## src/rtl/ctrl_sequencer.sv

```systemverilog
// ctrl_sequencer: steps each instruction through FETCH, NEXT and EXEC with a
// one-hot step vector, variable EXEC length, conditional skip and retire count.
//
// Ports:
//   clk, reset        rising-edge clock, synchronous active-high reset
//   start             leave IDLE (ignored elsewhere)
//   run, step_mode,   issue gating, sampled only in WAIT
//   step_req
//   opcode, exec_len, instruction fields, sampled on the last NEXT step
//   cond
//   phase             IDLE=0 WAIT=1 FETCH=2 NEXT=3 EXEC=4
//   step              one-hot step inside FETCH/NEXT/EXEC
//   op_onehot         decoded latched opcode, EXEC only
//   fetch_start       first FETCH step
//   op_start          first EXEC step
//   instr_done        retirement pulse (first WAIT cycle after an instruction)
//   skipped           EXEC was skipped for the retiring instruction
//   running           not IDLE
//   instr_count       retired instructions, wrapping
module ctrl_sequencer #(
    parameter int                  OPC_W     = 3,
    parameter int                  STEPS     = 5,
    parameter logic [2**OPC_W-1:0] COND_MASK = 8'b0100_0000,
    parameter int                  CNT_W     = 16,
    localparam int                 LEN_W     = $clog2(STEPS + 1),
    localparam int                 OPS       = 2**OPC_W
) (
    input  logic             clk,
    input  logic             reset,
    input  logic             start,
    input  logic             run,
    input  logic             step_mode,
    input  logic             step_req,
    input  logic [OPC_W-1:0] opcode,
    input  logic [LEN_W-1:0] exec_len,
    input  logic             cond,
    output logic [2:0]       phase,
    output logic [STEPS-1:0] step,
    output logic [OPS-1:0]   op_onehot,
    output logic             fetch_start,
    output logic             op_start,
    output logic             instr_done,
    output logic             skipped,
    output logic             running,
    output logic [CNT_W-1:0] instr_count
);

    typedef enum logic [2:0] {
        P_IDLE  = 3'd0,
        P_WAIT  = 3'd1,
        P_FETCH = 3'd2,
        P_NEXT  = 3'd3,
        P_EXEC  = 3'd4
    } phase_t;

    localparam logic [LEN_W-1:0] ONE  = LEN_W'(1);
    localparam logic [LEN_W-1:0] LAST = LEN_W'(STEPS - 1);
    localparam logic [LEN_W-1:0] MAXL = LEN_W'(STEPS);

    phase_t           phase_q, phase_d;
    logic [LEN_W-1:0] idx_q, idx_d;
    logic [OPC_W-1:0] op_q, op_d;
    logic [LEN_W-1:0] len_q, len_d;
    logic             done_q, done_d;
    logic             skip_q, skip_d;
    logic [CNT_W-1:0] cnt_q;

    logic             issue;
    logic             cond_block;
    logic [LEN_W-1:0] len_eff;

    assign issue      = run & (~step_mode | step_req);
    assign cond_block = COND_MASK[opcode] & ~cond;

    // Zero-length means a single EXEC step; oversize clamps to STEPS.
    always_comb begin
        if (exec_len == '0) begin
            len_eff = ONE;
        end else if (exec_len > MAXL) begin
            len_eff = MAXL;
        end else begin
            len_eff = exec_len;
        end
    end

    always_ff @(posedge clk) begin
        if (reset) begin
            phase_q <= P_IDLE;
            idx_q   <= '0;
            op_q    <= '0;
            len_q   <= '0;
            done_q  <= 1'b0;
            skip_q  <= 1'b0;
            cnt_q   <= '0;
        end else begin
            phase_q <= phase_d;
            idx_q   <= idx_d;
            op_q    <= op_d;
            len_q   <= len_d;
            done_q  <= done_d;
            skip_q  <= skip_d;
            if (done_q) begin
                cnt_q <= cnt_q + CNT_W'(1);
            end
        end
    end

    always_comb begin
        phase_d = phase_q;
        idx_d   = idx_q;
        op_d    = op_q;
        len_d   = len_q;
        done_d  = 1'b0;
        skip_d  = 1'b0;
        unique case (phase_q)
            P_IDLE: begin
                if (start) begin
                    phase_d = P_WAIT;
                end
            end
            P_WAIT: begin
                if (issue) begin
                    phase_d = P_FETCH;
                    idx_d   = '0;
                end
            end
            P_FETCH: begin
                if (idx_q == LAST) begin
                    phase_d = P_NEXT;
                    idx_d   = '0;
                end else begin
                    idx_d = idx_q + ONE;
                end
            end
            P_NEXT: begin
                if (idx_q == LAST) begin
                    op_d  = opcode;
                    len_d = len_eff;
                    idx_d = '0;
                    if (cond_block) begin
                        phase_d = P_WAIT;
                        done_d  = 1'b1;
                        skip_d  = 1'b1;
                    end else begin
                        phase_d = P_EXEC;
                    end
                end else begin
                    idx_d = idx_q + ONE;
                end
            end
            P_EXEC: begin
                if (idx_q == len_q - ONE) begin
                    phase_d = P_WAIT;
                    idx_d   = '0;
                    done_d  = 1'b1;
                end else begin
                    idx_d = idx_q + ONE;
                end
            end
            default: begin
                phase_d = P_IDLE;
                idx_d   = '0;
            end
        endcase
    end

    always_comb begin
        step        = '0;
        op_onehot   = '0;
        fetch_start = 1'b0;
        op_start    = 1'b0;
        unique case (phase_q)
            P_FETCH: begin
                step        = STEPS'(1) << idx_q;
                fetch_start = (idx_q == '0);
            end
            P_NEXT: begin
                step = STEPS'(1) << idx_q;
            end
            P_EXEC: begin
                step      = STEPS'(1) << idx_q;
                op_onehot = OPS'(1) << op_q;
                op_start  = (idx_q == '0);
            end
            default: begin
            end
        endcase
    end

    assign phase       = phase_q;
    assign running     = (phase_q != P_IDLE);
    assign instr_done  = done_q;
    assign skipped     = skip_q;
    assign instr_count = cnt_q;

endmodule

```

## config.mk

```make
export PLATFORM = asap7
export DESIGN_NAME = ctrl_sequencer
export DESIGN_NICKNAME = d
export VERILOG_FILES = /design/src/rtl/ctrl_sequencer.sv
export SDC_FILE = /design/constraint.sdc
export NUM_CORES = 1
export LEC_CHECK = 0
export BUFFER_PORTS_ARGS = -buffer_cell BUFx4_ASAP7_75t_R
export CORE_MARGIN = 1.5
export CORE_UTILIZATION = 30
export CORNER = BC
export DETAILED_ROUTE_END_ITERATION = 8
export PLACE_DENSITY = 0.53
export REMOVE_ABC_BUFFERS = 1
export SETUP_SLACK_MARGIN = 50.0
export SKIP_CTS_REPAIR_TIMING = 1
export SLEW_MARGIN = 20
export SYNTH_ARGS = -nofsm -noshare
export SYNTH_HDL_FRONTEND = slang
export SYNTH_SLANG_ARGS = --single-unit
```

## constraint.sdc

```tcl
# times in ps, capacitances in fF
create_clock -name clk -period 350 [get_ports clk]
set_clock_uncertainty 20 [all_clocks]
set_input_delay 17.5 -clock clk [delete_from_list [all_inputs] [get_ports clk]]
set_output_delay 17.5 -clock clk [all_outputs]
set_load 2 [all_outputs]
```

==> results of run 1 <==
-- metal layers --
metal,vias up,global-route usage,part of all wire
M1,811,-,-
M2,979,0.0962,0.44
M3,80,0.0765,0.45
M4,32,0.0195,0.065
M5,0,0.0183,0.043
M6,0,0,0
M7,-,0,0
-- metrics by stage --
step,hold slack [ps],worst slack (ps),cell area [sq um],instances,util
global placement,14.4,89.5,30.4,309,0.393
finish,4.50,91.0,32.7,333,0.422
CTS,-29.2,90.7,31.6,317,0.407
floorplan,-7.77,94.9,23.5,196,-
global route,5.13,82.2,32.7,333,0.422
detailed placement,14.2,88.3,30.4,309,0.393
-- cells by family (layout without fill, tap and decap cells) --
group	count (synthesis)	in the layout	share of synthesized area
AND/OR/NAND/NOR	96	96	0.377
buffers and inverters	46	110	0.0940
flip-flops	30	30	0.362
XOR/XNOR	4	4	0.0271
AO/OA/AOI/OAI	29	29	0.140
-- worst reg2reg max path, stage by stage (launching register included) --
cell and delay (ps):
DFFHQNx1_ASAP7_75t_R 47, OR5x2_ASAP7_75t_R 48, OR5x2_ASAP7_75t_R 48, OR3x2_ASAP7_75t_R 35, OR3x2_ASAP7_75t_R 30, XNOR2x1_ASAP7_75t_R 11, AND2x4_ASAP7_75t_R 15
-- final timing paths --
path / endpoint / slack, ps / start / cells past startpoint
hold reg to reg: instr_count[7]$_SDFFE_PP0P_ / 28 / instr_count[7]$_SDFFE_PP0P_ / 2
setup reg to reg: instr_count[15]$_SDFFE_PP0P_ / 91 / instr_count[2]$_SDFFE_PP0P_ / 6
hold / removal: phase[1]$_SDFFE_PP0P_ / 4 / step_req / 5
setup / recovery: instr_count[15]$_SDFFE_PP0P_ / 91 / instr_count[2]$_SDFFE_PP0P_ / 6
-- registers in the layout, indices dropped and copies added (netlist names) --
name         count
op_q             3
skipped          1
len_q            3
instr_count     16
phase            3
idx_q            3
instr_done       1
-- Yosys cell counts --
master / instances / area, sq um
INVx1_ASAP7_75t_R: 37 / 1.62
DFFHQNx1_ASAP7_75t_R: 30 / 8.75
NAND2x1_ASAP7_75t_R: 21 / 1.84
AND3x1_ASAP7_75t_R: 19 / 1.66
AND4x1_ASAP7_75t_R: 15 / 1.53
BUFx2_ASAP7_75t_R: 9 / 0.656
OA211x2_ASAP7_75t_R: 7 / 0.816
OR2x2_ASAP7_75t_R: 7 / 0.612
NOR2x1_ASAP7_75t_R: 6 / 0.525
OA21x2_ASAP7_75t_R: 6 / 0.612
OR3x1_ASAP7_75t_R: 6 / 0.525
AND2x2_ASAP7_75t_R: 5 / 0.437
OAI21x1_ASAP7_75t_R: 5 / 0.583
AO21x1_ASAP7_75t_R: 4 / 0.350
AOI21x1_ASAP7_75t_R: 4 / 0.467
OR2x4_ASAP7_75t_R: 4 / 0.467
OR4x1_ASAP7_75t_R: 4 / 0.408
OA31x2_ASAP7_75t_R: 2 / 0.437
OR3x2_ASAP7_75t_R: 2 / 0.204
OR3x4_ASAP7_75t_R: 2 / 0.262
OR5x2_ASAP7_75t_R: 2 / 0.262
XNOR2x2_ASAP7_75t_R: 2 / 0.321
AND2x4_ASAP7_75t_R: 1 / 0.146
AND5x1_ASAP7_75t_R: 1 / 0.117
AO22x1_ASAP7_75t_R: 1 / 0.131
OR5x1_ASAP7_75t_R: 1 / 0.117
XNOR2x1_ASAP7_75t_R: 1 / 0.175
XOR2x2_ASAP7_75t_R: 1 / 0.160
-- area by class of cell --
type	count	area, sq um	area share
Multi-Input combinational cell	129	13.2	0.402
Sequential cell	30	8.75	0.267
Timing Repair Buffer	65	6.17	0.189
Tap cell	64	1.87	0.0570
Inverter	37	1.62	0.0495
Clock buffer	8	1.15	0.0352
-- power groups by stage --
stage / Combinational (W) / Sequential [W] / Clock (W)
2_1_floorplan: 0.0000224 / 0.000140 / 0
6_report: 0.0000391 / 0.000135 / 0.000132
3_5_place_dp: 0.0000357 / 0.000141 / 0
3_3_place_gp: 0.0000356 / 0.000141 / 0
5_1_grt: 0.0000411 / 0.000136 / 0.000138
4_1_cts: 0.0000357 / 0.000135 / 0.000134
==> results.txt, run 1 <==
----------------------------------------------------
[Power]
  NetSw ... 0.0000711 W
  Leakage power figure ... 21.8 nW
  Peak VDD IR ... 0.00316 V
  Power consumption ... 0.000306 W
  Sw Share ... 0.232
  Sequential share of power ... 0.441
  Part of the total power dissipated in combinational logic ... 0.128
  Cell internal pwr ... 0.000235 W
  P per Cell Area ... 9370 mW/mm^2
  Clock Power Share ... 0.431

[Floorplanning]
  Number of rows in the core area ... 32
  DIE HEIGHT ... 12.0 um
  DIE WIDTH ... 12.0 um
  Initial standard-cell utilization of the core ... 0.312
  Die ar. ... 143 sq um
  Core area ... 77.4 sq um
  Count of boundary I/O pins ... 50

[Route]
  Total via count in the routed design ... 1902
  M2 WL ... 221 um
  Final routed DRC violation total ... 0
  First-pass iteration count of the detailed router ... 3
  Number of routed nets with antenna violations ... 0
  Final wirelength ... 508 um
  Via density per instance ... 5.71
  Detailed router's first-iteration violation count ... 67
  Routed len/inst ... 1.53 um
  M3 routed WL ... 231 um
  M4 layer wire length in the routed design ... 33 um

[Worst setup path]
  Crit end category ... flip-flop
  Crit path max fanout ... 6
  CP arrival ... 270 ps
  Class of the most critical setup path ... flip-flop to flip-flop
  Family with the most delay on the worst path ... simple AND/OR/NAND/NOR gates
  Slowest stage delay, CP ... 48 ps
  Sequence of cells on the critical path ... OR5x2, OR5x2, OR3x2, OR3x2, XNOR2x1, AND2x4
  Startpoint kind of the worst setup timing path ... flip-flop
  Slowest cell on crit path ... OR5x2_ASAP7_75t_R
  Sum of buffers and inverters on the critical path ... 0
  Required time of the critical path ... 361 ps

[STA]
  Clock period minus final worst setup slack ... 259 ps
  Actual slew at the worst max-slew pin ... 139 ps
  Max-slew violation count ... 0
  Share of the clock period used by the worst path ... 0.740
  Max frequency ... 3860 MHz
  Slew margin rel. ... 0.565
  Unrepaired setup endpoints after global routing ... false
  Setup tns final ... 0 ps
  Final setup violation count ... 0
  Final-report hold violation count ... 0

[Clocking]
  Number of buffers created by CTS ... 5
  Depth of the CTS H-tree ... 2
  Maximum buffer depth of the clock tree ... 2
  Clock latency on the worst-skew pair ... 38 ps
  Buffer type at the clock tree root ... BUFx2_ASAP7_75t_R
  CTS tree ... done
  # clock sinks ... 30
  Reg clk slew, reported paths ... 23 ps

[Cells and area]
  Diodes inserted ... 0
  Area Overhead vs Synth ... 35.3%
  Leading cell types in the layout, fill and taps excluded ... BUFx4_ASAP7_75t_R, INVx1_ASAP7_75t_R, DFFHQNx1_ASAP7_75t_R
  Share of cells above drive strength 1 ... 0.424
  Most common cell after layout, fill and taps aside ... BUFx4_ASAP7_75t_R
  Final net count ... 281
  Count of filler cells inserted in the layout ... 414

[Outcome]
  Result of the run ... completed

[Yosys]
  Count of distinct cell types in the synthesized netlist ... 28
  Synthesized instance count ... 205
  Number of warning messages in the yosys log ... 1
  Number of storage elements in the synthesis netlist ... 30
  Post-synthesis instance area ... 24.2 sq um
  Post-Syn Area per Cell ... 0.118 sq um
  Sequential cell area fraction in the yosys report ... 0.362

[Global route]
  Remaining Overflow, GRT ... 0
  First-pass GRT wire length ... 820 um
  Via count of the first global-routing pass ... 1757
  Total routing resource utilization after global routing ... 0.0428
  Maximum number of pins on one net before global-route repair ... 27

[Place]
  Final estimated routing congestion in global placement ... 0.492
  Port Buf Inserts ... 49
  Detailed Place HPWL ... 387 um

[Job]
  Reported max-cap violation count ... 0

[Hold path]
  Hold Path Class ... primary input to flip-flop

----------------------------------------------------
No activity file was read; power rests on OpenSTA's default activity.
==> run 2: changes to the inputs <==
--- a/config.mk
+++ b/config.mk
@@ -10,7 +10,7 @@
 export CORE_UTILIZATION = 30
 export CORNER = BC
 export DETAILED_ROUTE_END_ITERATION = 8
-export PLACE_DENSITY = 0.53
+export PLACE_DENSITY = 0.55
 export REMOVE_ABC_BUFFERS = 1
 export SETUP_SLACK_MARGIN = 50.0
 export SKIP_CTS_REPAIR_TIMING = 1
==> constraint.sdc (replaced) <==
# times in ps, capacitances in fF
create_clock -name clk -period 235 [get_ports clk]
set_clock_uncertainty 20 [all_clocks]
set_input_delay 11.75 -clock clk [delete_from_list [all_inputs] [get_ports clk]]
set_output_delay 11.75 -clock clk [all_outputs]
set_load 2 [all_outputs]
==> results.txt, run 2 (synthesis gave the netlist of run 1 again) <==
----------------------------------------------------
[Route]
  Final wirelength ... 527 um (+3.7%)
  Total via count in the routed design ... 1997 (+5.0%)
  Final routed DRC violation total ... 0 (unchanged)
  Detailed router's first-iteration violation count ... 33 (-51%)
  Routed len/inst ... 1.46 um (-4.6%)
  Via density per instance ... 5.52 (-3.4%)
  First-pass iteration count of the detailed router ... 2 (-1)
  Number of routed nets with antenna violations ... 0 (unchanged)

[Power]
  P per Cell Area ... 10700 mW/mm^2 (+14%)
  Sw Share ... 0.272 (+0.0402)
  Leakage power figure ... 27.1 nW (+24%)
  Part of the total power dissipated in combinational logic ... 0.200 (+0.072)
  Cell internal pwr ... 0.000280 W (+19%)
  NetSw ... 0.000105 W (+47%)
  Peak VDD IR ... 0.00266 V (-16%)
  Sequential share of power ... 0.517 (+0.076)
  Clock Power Share ... 0.283 (-0.148)

[STA]
  Actual slew at the worst max-slew pin ... 69.6 ps (-69.6 ps)
  Unrepaired setup endpoints after global routing ... true
  Max frequency ... 4420 MHz (+14%)
  Final-report hold violation count ... 0 (unchanged)
  Slew margin rel. ... 0.782 (+0.218)
  Final setup violation count ... 0 (unchanged)
  Setup tns final ... 0 ps (unchanged)
  Max-slew violation count ... 0 (unchanged)
  Share of the clock period used by the worst path ... 0.964 (+0.224)
  Clock period minus final worst setup slack ... 226 ps (-32.5 ps)

[Floorplanning]
  Die ar. ... 143 sq um (unchanged)
  Count of boundary I/O pins ... 50 (unchanged)
  Core area ... 77.4 sq um (unchanged)
  DIE WIDTH ... 12.0 um (unchanged)
  Initial standard-cell utilization of the core ... 0.312 (unchanged)
  Number of rows in the core area ... 32 (unchanged)
  DIE HEIGHT ... 12.0 um (unchanged)

[Worst setup path]
  Critical register-to-register path endpoint ... instr_count[11]$_SDFFE_PP0P_
  Crit path max fanout ... 4 (-2)
  Required time of the critical path ... 244 ps (-117 ps)
  Startpoint kind of the worst setup timing path ... flip-flop
  Class of the most critical setup path ... flip-flop to flip-flop
  Crit end category ... flip-flop
  CP arrival ... 236 ps (-34 ps)
  R2R Setup Slk ... 9 ps (-82 ps)
  Start of the worst register-to-register path ... instr_count[2]$_SDFFE_PP0P_
  Logic depth of the worst register-to-register path ... 6 (unchanged)

[Place]
  Detailed Place HPWL ... 406 um (+5.0%)
  Port Buf Inserts ... 49 (unchanged)
  Final estimated routing congestion in global placement ... 0.520 (+5.7%)
  Cell total after placement ... 325 (+5.2%)

[Global route]
  Via count of the first global-routing pass ... 1805 (+2.7%)
  Remaining Overflow, GRT ... 0 (unchanged)
  Total routing resource utilization after global routing ... 0.0435 (+0.000643)
  First-pass GRT wire length ... 847 um (+3.3%)
  Maximum number of pins on one net before global-route repair ... 15 (-44%)

[Clocking]
  Reg clk slew, reported paths ... 22 ps (about the same)
  Depth of the CTS H-tree ... 2 (unchanged)
  Number of buffers created by CTS ... 5 (unchanged)
  CTS tree ... done
  Buffer type at the clock tree root ... BUFx2_ASAP7_75t_R
  Clock latency on the worst-skew pair ... 36 ps (about the same)
  # clock sinks ... 30 (unchanged)
  Maximum buffer depth of the clock tree ... 2 (unchanged)

[Hold path]
  End of the worst hold path ... phase[1]$_SDFFE_PP0P_
  Hold Path Class ... primary input to flip-flop
  Min-Delay Path Depth ... 5 (unchanged)
  Hold path startpoint ... step_req

[Outcome]
  Result of the run ... completed

[Cells and area]
  Final net count ... 311 (+11%)
  Max FFs per register ... 16 (unchanged)
  Area used by sequential logic in the layout ... 8.78 sq um (+0.33%)
  Leading cell types in the layout, fill and taps excluded ... BUFx4_ASAP7_75t_R, INVx1_ASAP7_75t_R, DFFHQNx1_ASAP7_75t_R
  Share of cells above drive strength 1 ... 0.517 (+0.0930)
  Most common cell after layout, fill and taps aside ... BUFx4_ASAP7_75t_R
  Multi-input gate area in the final layout ... 14.0 sq um (+6.1%)
  Diodes inserted ... 0 (unchanged)
  Area Overhead vs Synth ... 48.8%
  Finished Layout Cells ... 362 (+8.7%)
  Count of filler cells inserted in the layout ... 416 (+0.48%)

[Job]
  Reported max-cap violation count ... 0 (unchanged)

----------------------------------------------------
run 2: power by group through the flow:
stage / registers [W] / clock network, W / logic [W]
finish: 0.000199 / 0.000109 / 0.0000771
global route: 0.000199 / 0.000117 / 0.0000805
CTS: 0.000199 / 0.000111 / 0.0000594
detailed placement: 0.000206 / 0 / 0.0000593
global placement: 0.000207 / 0 / 0.0000593
floorplan: 0.000208 / 0 / 0.0000334
run 2: cell type report:
| class | instances | area share |
|---|---|---|
| Multi-Input combinational cell | 129 | 0.388 |
| Timing Repair Buffer | 95 | 0.255 |
| Sequential cell | 30 | 0.244 |
| Tap cell | 64 | 0.0518 |
| Inverter | 37 | 0.0462 |
| Clock buffer | 6 | 0.0134 |
| Clock inverter | 1 | 0.00203 |
run 2: worst max-delay path by stage:
stage	startpoint	to
3_3_place_gp	instr_count[3]$_SDFFE_PP0P_	instr_count[15]$_SDFFE_PP0P_
6_report	instr_count[2]$_SDFFE_PP0P_	instr_count[11]$_SDFFE_PP0P_
3_5_place_dp	instr_count[3]$_SDFFE_PP0P_	instr_count[11]$_SDFFE_PP0P_
5_1_grt	instr_count[2]$_SDFFE_PP0P_	instr_count[11]$_SDFFE_PP0P_
2_1_floorplan	instr_count[2]$_SDFFE_PP0P_	instr_count[15]$_SDFFE_PP0P_
4_1_cts	phase[1]$_SDFFE_PP0P_	op_onehot[6]
run 2: stage by stage:
stage | setup WS (ps) | utilization | cell area (sq um) | total power, W | hold slack, ps
global placement | 2.52 | 0.411 | 31.8 | 0.000266 | 8.37
CTS | 1.58 | 0.418 | 32.4 | 0.000369 | -33.7
finish | 8.51 | 0.465 | 36.0 | 0.000385 | 1.97
floorplan | -20.1 | - | 23.5 | 0.000242 | -13.5
detailed placement | 1.05 | 0.411 | 31.8 | 0.000266 | 8.41
global route | 5.54 | 0.465 | 36.0 | 0.000397 | 1.61
run 2: layer usage:
layer  global-route usage  routed length [um]
M7                      0                   0
M6                      0                   0
M5                 0.0108                  16
M4                 0.0230                  39
M3                 0.0800                 247
M2                 0.0987                 224
run 2: worst max-delay path, stage by stage (launching register included):
cell,delay (ps)
DFFHQNx1_ASAP7_75t_R,40
OR5x2_ASAP7_75t_R,41
OR5x2_ASAP7_75t_R,38
OR3x4_ASAP7_75t_R,35
OR2x2_ASAP7_75t_R,19
NAND2x1_ASAP7_75t_R,8
AND3x1_ASAP7_75t_R,18
